==> config.mk <==
export PLATFORM = asap7
export DESIGN_NAME = stack_node
export DESIGN_NICKNAME = d
export VERILOG_FILES = /design/src/rtl/tis_pkg.sv /design/src/rtl/rr_arbiter.sv /design/src/rtl/stack_node.sv
export SDC_FILE = /design/constraint.sdc
export NUM_CORES = 1
export LEC_CHECK = 0
export BUFFER_PORTS_ARGS = -buffer_cell BUFx2_ASAP7_75t_R
export CAP_MARGIN = 5
export CORE_UTILIZATION = 40
export CORNER = WC
export DETAILED_ROUTE_END_ITERATION = 12
export PLACE_DENSITY = 0.67
export SKIP_LAST_GASP = 1
export SLEW_MARGIN = 15
export SYNTH_ARGS = -nofsm -noshare
export SYNTH_HDL_FRONTEND = slang
export SYNTH_HIERARCHICAL = 1
export SYNTH_MINIMUM_KEEP_SIZE = 0
export SYNTH_SLANG_ARGS = --single-unit
export TNS_END_PERCENT = 50
==> constraint.sdc <==
# times in ps, capacitances in fF
create_clock -name clk -period 1825 [get_ports clk]
set_input_delay 91.25 -clock clk [delete_from_list [all_inputs] [get_ports clk]]
set_output_delay 91.25 -clock clk [all_outputs]
set_load 2 [all_outputs]
==> src/rtl/tis_pkg.sv <==
// Shared TIS-100 grid types: word format, accumulator range
// and the neighbour port numbering used by grid nodes.
package tis_pkg;

  localparam int WORD_W = 11;

  typedef logic signed [WORD_W-1:0] word_t;

  localparam int ACC_MAX = 999;
  localparam int ACC_MIN = -999;

  typedef enum logic [1:0] {
    UP    = 2'd0,
    LEFT  = 2'd1,
    RIGHT = 2'd2,
    DOWN  = 2'd3
  } port_e;

endpackage

==> src/rtl/rr_arbiter.sv <==
// Round-robin arbiter: one-hot grant to the first requester at or
// after the pointer; the pointer moves past the winner on a grant.
module rr_arbiter
  import tis_pkg::*;
#(
  parameter int N = 4
) (
  input  logic         clk,
  input  logic         rst,
  input  logic [N-1:0] req,
  output logic [N-1:0] grant,
  output logic         valid
);

  localparam int PW = (N > 1) ? $clog2(N) : 1;

  logic [PW-1:0] ptr_q, ptr_d;
  logic [PW-1:0] idx;
  int            j;

  always_comb begin
    grant = '0;
    valid = 1'b0;
    ptr_d = ptr_q;
    idx   = '0;
    j     = 0;
    for (int i = 0; i < N; i++) begin
      j = int'(ptr_q) + i;
      if (j >= N) j = j - N;
      idx = PW'(j);
      if (!valid && req[idx]) begin
        valid      = 1'b1;
        grant[idx] = 1'b1;
        ptr_d      = (j == N - 1) ? '0 : PW'(j + 1);
      end
    end
  end

  always_ff @(posedge clk) begin
    if (rst) begin
      ptr_q <= '0;
    end else begin
      ptr_q <= ptr_d;
    end
  end

endmodule

==> src/rtl/stack_node.sv <==
// Shared LIFO grid node: neighbours push/pop words over a
// one-cycle ack handshake, one operation per clock, round-robin.
module stack_node
  import tis_pkg::*;
#(
  parameter int WIDTH  = WORD_W,
  parameter int DEPTH  = 15,
  parameter int NPORTS = 4
) (
  input  logic                          clk,
  input  logic                          rst,
  input  logic [NPORTS-1:0]             write,
  input  logic [NPORTS-1:0][WIDTH-1:0]  in,
  output logic [NPORTS-1:0]             wready,
  input  logic [NPORTS-1:0]             read,
  output logic [NPORTS-1:0]             rready,
  output logic [NPORTS-1:0][WIDTH-1:0]  out,
  output logic [$clog2(DEPTH+1)-1:0]    count
);

  localparam int CW = $clog2(DEPTH + 1);
  localparam int PW = (NPORTS > 1) ? $clog2(NPORTS) : 1;

  logic [WIDTH-1:0] mem_q [0:DEPTH-1];

  logic [CW-1:0]                 count_q, count_d;
  logic [NPORTS-1:0]             wready_q, wready_d;
  logic [NPORTS-1:0]             rready_q, rready_d;
  logic [NPORTS-1:0][WIDTH-1:0]  out_q, out_d;

  logic              full, empty;
  logic [NPORTS-1:0] elig, grant;
  logic              gnt_v;
  logic [PW-1:0]     gidx;
  logic              do_push, do_pop;
  logic [CW-1:0]     pop_idx;

  // Ports being acked this cycle are masked so they cannot win twice.
  always_comb begin
    full  = (count_q == CW'(DEPTH));
    empty = (count_q == '0);
    elig  = ((write & {NPORTS{!full}}) | (read & {NPORTS{!empty}}))
          & ~wready_q & ~rready_q;
  end

  rr_arbiter #(.N(NPORTS)) u_arb (
    .clk   (clk),
    .rst   (rst),
    .req   (elig),
    .grant (grant),
    .valid (gnt_v)
  );

  always_comb begin
    gidx = '0;
    for (int i = 0; i < NPORTS; i++) begin
      if (grant[i]) gidx = PW'(i);
    end
    do_push  = gnt_v && (|(grant & write)) && !full;
    do_pop   = gnt_v && !do_push;
    pop_idx  = count_q - CW'(1);
    count_d  = count_q;
    wready_d = '0;
    rready_d = '0;
    out_d    = out_q;
    unique case (1'b1)
      do_push: begin
        count_d  = count_q + CW'(1);
        wready_d = grant;
      end
      do_pop: begin
        count_d     = pop_idx;
        rready_d    = grant;
        out_d[gidx] = mem_q[pop_idx];
      end
      default: ;
    endcase
  end

  always_ff @(posedge clk) begin
    if (rst) begin
      count_q  <= '0;
      wready_q <= '0;
      rready_q <= '0;
      out_q    <= '0;
    end else begin
      count_q  <= count_d;
      wready_q <= wready_d;
      rready_q <= rready_d;
      out_q    <= out_d;
    end
  end

  always_ff @(posedge clk) begin
    if (!rst && do_push) begin
      mem_q[count_q] <= in[gidx];
    end
  end

  assign wready = wready_q;
  assign rready = rready_q;
  assign out    = out_q;
  assign count  = count_q;

endmodule

* After elaboration in Yosys (flattened, before gate mapping)
Memory sizes are Yosys's and may differ from the RTL's. Cells that the tools add are included.
Word-level totals: memories 1, flip-flop bits (word level) 58, logic and storage cells 126, bits of input ports 54, bits in writable memories 165, output and inout bits 56
Memory list:
- mem_q | words 15, width 11, read ports 1, clocked after memory_dff 0, wr ports 1, line stack_node.sv:24 | logic [WIDTH-1:0] mem_q [0:DEPTH-1];
Operators by class: eq/ne operators 5, magnitude comparators 14, add/sub/neg operators 13, muxes and demuxes 47, bitwise operators 13, reductions and logical operators 25
Operators with widths (count):
- 32-bit by 3-bit == test with 1-bit output, second input constant | 4
- 32-bit two-way mux | 4
- 32-bit by 4-bit greater-or-equal comparator with 1-bit output, second input constant | 3
- 32-bit by 4-bit subtractor with 32-bit output, second input constant | 3
- 44-bit bitwise mux | 1
- 11-bit binary-select mux with 2-bit select | 1
- 11-bit demux with 2-bit select | 1
- 11-bit two-way mux | 2
- 4-bit bitwise AND | 5
- 2-bit two-way mux | 10
- 4-bit two-way mux | 4
- 4-bit OR | 4
- 2-bit by 3-bit less-than comparator with 1-bit output, second input constant | 5
- 1-bit two-way mux | 15
- 1-bit logical AND | 12
- 2-bit by 1-bit greater-or-equal comparator with 1-bit output, second input constant | 5
- 2-bit adder, second input constant | 4
- 1-bit binary-select mux with 2-bit select | 4
- 1-bit demux with 2-bit select | 4
- 4-bit NOT | 2
- 4-bit case mux with 2 select lines | 1
- 1-bit logical NOT | 7
- 2-bit by 2-bit adder with 3-bit output, second input constant | 2
- 4-bit by 1-bit adder with 4-bit output, second input constant | 1
- 11 further kinds | 13

* Logic depth before layout (Yosys ltp)
depth in word-level cells 26, depth in mapped cells 19, depth with buffers taken out 13

* Modules after synthesis
The synthesis kept the hierarchy.
By module, submodules not included:
- stack_node | seq. area each 64.444 um2, instances 1, area each 156.327 um2, cells each 1229
- rr_arbiter | seq. area each 0.583 um2, instances 1, area each 4.418 um2, cells each 43

* Worst setup path after synthesis
No wires, ideal clock.
kind reg2reg, from register count_q[0] (netlist: count[0]), to register out_q (netlist bit out[12]), buffers on the path 6, library setup time 29.8 ps, data required time 1795.2 ps, clock period less this slack 802.4 ps, stages on the path, launching flop included 18, arrival time 772.6 ps, setup slack 1022.6 ps, cell sequence DFFHQNx1 NAND2x1 OR2x2 AO22x1 AND3x1 BUFx2 NOR2x1 AO21x1 AO32x1 BUFx2 BUFx3 AOI22x1 AO221x1 BUFx6f BUFx3 AND4x1 BUFx2 AO221x1
Between the ends: elaborated cells between the ends (all ways) 51, those cells by class 1 x add/sub; 2 x order compare; 1 x eq/ne; 22 x mux; 9 x bitwise; 15 x reduce/logical; 1 x memory
RTL lines:
- start: declaration | line stack_node.sv:26 | logic [CW-1:0] count_q, count_d;
- start signal: assignment | line stack_node.sv:87 | count_q <= count_d;
- 4-bit == test / 4-bit logical NOT (equally long branches) | line stack_node.sv:40, stack_node.sv:41
- 1-bit logical NOT | line stack_node.sv:42 | elig = ((write & {NPORTS{!full}}) | (read & {NPORTS{!empty}}))
- 4-bit bitwise AND | line stack_node.sv:42
- 4-bit OR (*) | line stack_node.sv:42
- 4-bit bitwise AND (*) (2 in series) | line stack_node.sv:43 | & ~wready_q & ~rready_q;
- net elig[0] | line stack_node.sv:32 | logic [NPORTS-1:0] elig, grant;
- 1-bit binary-select mux with 2-bit select | line rr_arbiter.sv:31 | if (!valid && req[idx]) begin
- 1-bit two-way mux (implied by the code) | line rr_arbiter.sv:31
- [9 not listed]
- 4-bit two-way mux (*) | line rr_arbiter.sv:31
- net grant[2] | line stack_node.sv:32
- 2-bit two-way mux (2 in series) | line stack_node.sv:57 | if (grant[i]) gidx = PW'(i);
- 2-bit by 3-bit less-than comparator with 1-bit output (implied by the code) / 2-bit by 1-bit greater-or-equal comparator with 1-bit output (equally long branches) | line stack_node.sv:74 | out_d[gidx] = mem_q[pop_idx];
- 1-bit logical AND (implied by the code) | line stack_node.sv:74
- 11-bit two-way mux (implied by the code) | line stack_node.sv:74
- 11-bit demux with 2-bit select | line stack_node.sv:74
- 44-bit bitwise mux | line stack_node.sv:74
- end signal: assignment | line stack_node.sv:90 | out_q <= out_d;
- end: declaration | line stack_node.sv:29 | logic [NPORTS-1:0][WIDTH-1:0] out_q, out_d;
Mark *: on every way through the listed nets, which the timed path passes. The rest lies on a longest branch. The select of a mux whose other input is x is not followed. A chain may end at the register's enable or synchronous reset.

* Worst setup path after layout
from register count_q[1] (netlist: count[1]), to register out_q (netlist bit out[31])
Same word-level chain as after synthesis.

==> impl_summary.txt <==
----------------------------------------------------
[Clocking]
  Post-CTS sizing ... 0
  Number of buffers on the longest clock path ... 3
  Post-cts hold buffer count ... 0
  Number of buffers added by the clock tree synthesis step ... 27
  Clock insertion delay at the later pin of the skew report ... 145 ps
  Post-CTS setup-driven buffer insertion count ... 0
  Clock tree from TritonCTS ... built
  Worst-path clk slew ... 23 ps
  Root buf cell ... BUFx4
  Clock H-tree levels ... 1
  Clk sink count ... 223

[Power]
  Total internal power ... 0.000401 W
  Switch share ... 38.1%
  Combinational fraction of design power ... 49.7%
  Worst VDD drop ... 1.12 mV
  Net switching power of the design ... 0.000249 W
  Part of the total power dissipated in sequential elements ... 37.7%
  Leakage power total ... 2050 nW
  Proportion of power drawn by the clock network ... 12.6%
  Final Power ... 0.000652 W
  Power per cell area ... 3800 mW/mm²

[Die]
  Area of the core ... 394 µm²
  Top-level I/O count ... 110
  Die Width ... 22.0 µm
  Core Rows ... 73
  Die area ... 486 µm²
  Initial Util ... 40.8%
  Die Height ... 22.0 µm

[Synth]
  Xor and xnor area share after synthesis ... 0.599%
  Synth warn ... 33
  Syn Nets ... 1,326
  Share of flip-flops with an asynchronous set or reset ... 0%
  Sequential cell area fraction in the yosys report ... 40.5%
  Seq cells post-synth ... 223
  Mapped Cells ... 1,272
  Most frequently used cell type in the post-synthesis netlist ... NAND2x1
  Synth area leader ... DFFHQNx1
  Synthesized cell area ... 161 µm²
  Most instantiated flip-flop cell in the synthesis netlist ... DFFHQNx1
  Fraction of the mapped netlist area in compound gates ... 27.3%
  Count of unique library cells instantiated by Yosys ... 31
  Adder-cell share of the synthesized area ... 0%
  Avg Synthesized Cell Area ... 0.126 µm²
  Ranking of synthesized cells by instance count ... NAND2x1, DFFHQNx1, OA21x2, INVx1
  Dominant combinational cell family by area after synthesis ... compound AO/OA/AOI/OAI gates
  Main area contributors after synthesis ... DFFHQNx1, NAND2x1, OA21x2
  Area fraction of the dominant cell type after synthesis ... 40.5%
  Share of synthesized cell area in and, or, nand and nor gates ... 22.4%

[Placement]
  Count of placed standard cells including taps ... 1,437
  Post-placement cell area ... 165 µm²
  Final RePlAce weighted congestion ... 0.577
  HPWL Detailed ... 2300 µm
  Number of buffers added on ports ... 109

[Timing]
  Final Cycle Share ... 60.4%
  Hold Violations, Final ... 0
  Number of max-slew violations in the final report ... 0
  Time the worst path needs with I/O delays and setup ... 1102 ps
  Worst slew slack as a fraction of its limit ... 21.6%
  Actual transition at the worst max-transition pin ... 251 ps
  Setup TNS ... 0 ps
  RSZ-0062 raised after global routing ... no
  Worst clock skew ... 12.8 ps
  Final-report setup violation count ... 0
  Achievable Freq ... 908 MHz

[Critical path]
  CP max stage cell ... DFFHQNx3
  Cell-by-cell trace of the critical path ... NAND2x1, OR2x2, AO22x1, AND3x1, NOR2x1, AO21x1, AO32x1, AOI22x1, AO221x1, BUFx2, AND2x2, AND3x1, AO221x1
  Crit path required time ... 1949 ps
  Critical Path End Type ... flop
  Startpoint type of the worst setup path ... flop
  Startpoint-to-endpoint class of the critical path ... reg -> reg
  Worst endpoint data arrival time ... 1225 ps
  Number of cells on the worst reg-to-reg path ... 13
  Largest fanout of any net on the critical path ... 48
  Slowest cell delay on critical path ... 198 ps

[Drt]
  Average wire per standard cell ... 2.33 µm
  Vias per cell ... 7.55
  DRC violation count after routing ... 0
  Antenna Nets Post-Route ... 0
  WL M4 ... 259 µm
  Length of routed wiring on M2 ... 1420 µm
  Routed via count ... 11,161
  1st-iter DRT viols ... 236
  Aggregate routed wire length ... 3440 µm
  Length of the first detailed-routing pass in iterations ... 4
  M3 WL post-DR ... 1630 µm

[Final layout]
  Final-layout fill cell count ... 1,916
  Antenna Cells ... 0
  Cell Count, Final, Fillers Out ... 1,478
  Area growth from synthesis to final layout ... 6.80%
  Multi-input logic area ... 80.8 µm²
  Final instance area ... 172 µm²
  Net total in the final layout ... 1,376
  Combined flip-flop and latch cell area ... 65.1 µm²
  Share of layout cells above drive strength 1 ... 37.2%

[Global route]
  Pin count of the biggest net entering global routing ... 84
  GR Overflow Total ... 0
  Via count of the first global-routing pass ... 9,855
  Aggregate global-route resource usage ... 8.29%
  First-pass GRT wire length ... 5210 µm

[Run]
  Max-cap violations ... 0

[Hold path]
  Number of cells on the worst hold path ... 3
  Worst hold path type ... in -> reg

[Status]
  Outcome ... finished, final reports clean

----------------------------------------------------
[layout make-up]
type                    instances  area share (%)
clock buffers                  39            3.29
inverters                     134            3.45
multi-input cells             806            47.0
flip-flops and latches        223            37.9
well taps                     146            2.48
repair buffers                130            5.83
[state kept, by name (all words and copies together) (netlist names)]
register / count
count: 4
mem_q: 165
out: 44
u_arb/ptr_q: 2
rready: 4
wready: 4
[path summary, 6_finish.rpt]
| check | slack (ps) | to | from |
|---|---|---|---|
| hold / removal | 35 | count[3] | rst |
| setup / recovery | 723 | out[31] | count[1] |
| hold reg to reg | 98 | mem_q[5][8] | mem_q[5][8] |
| setup reg to reg | 723 | out[31] | count[1] |
[cell families (layout without fill, tap and decap cells)]
logic type | count (synthesis) | after routing
buffers and inverters | 243 | 303
xor gates and xnor gates | 6 | 6
DFF | 223 | 223
and+or+nand+nor | 407 | 407
AOI/OAI and AO/OA | 393 | 393
[cells in the final DEF (no fill, tap or decap), drive strengths merged]
cell type  netlist  layout
AND2            28      28
AND3            20      20
AND4             1       1
AO21            53      53
AO22             4       4
AO221           45      45
AO32             1       1
AO33             1       1
AOI21            2       2
AOI22            3       3
BUF            109     169
DFFHQN         223     223
INV            134     134
NAND2          242     242
NOR2            58      58
OA21           187     187
OA211           70      70
OA222           11      11
OA31             1       1
OAI21           13      13
OAI22            2       2
OR2             15      15
OR3             28      28
OR4             12      12
OR5              3       3
XNOR2            6       6
[per-layer routing]
layer  share of wire [%]  global-route usage (%)  up-vias
M3                    47                    16.7      546
M1                     -                       -     4365
M5                   3.8                    1.66        0
M6                     0                       0        0
M7                     0                       0        -
M4                   7.5                    1.98      125
M2                    41                    20.0     6125
[worst max-delay path, delay by kind of cell, from the launching register on]
family          cells  cell delay, ps
compound gates      6             366
flops               1             198
simple gates        6             417
buf+inv             1              90
[metrics by stage]
step | setup WS (ps) | util (%) | hold WS, ps
floorplan | 1023 | - | 94.5
global placement | 764 | 42.0 | 96.4
detailed placement | 737 | 42.0 | 96.2
CTS | 737 | 43.4 | 29.6
global route | 690 | 43.6 | 26.5
finish | 723 | 43.6 | 34.6
[power by group through the flow]
stage	Combinational [W]	Clock (W)	Sequential (W)
6_report	0.000324	0.0000823	0.000245
5_1_grt	0.000338	0.0000870	0.000249
4_1_cts	0.000320	0.0000830	0.000246
3_5_place_dp	0.000319	0	0.000250
3_3_place_gp	0.000317	0	0.000250
2_1_floorplan	0.000287	0	0.000240
Note: power is estimated with default switching activity, not from simulation.
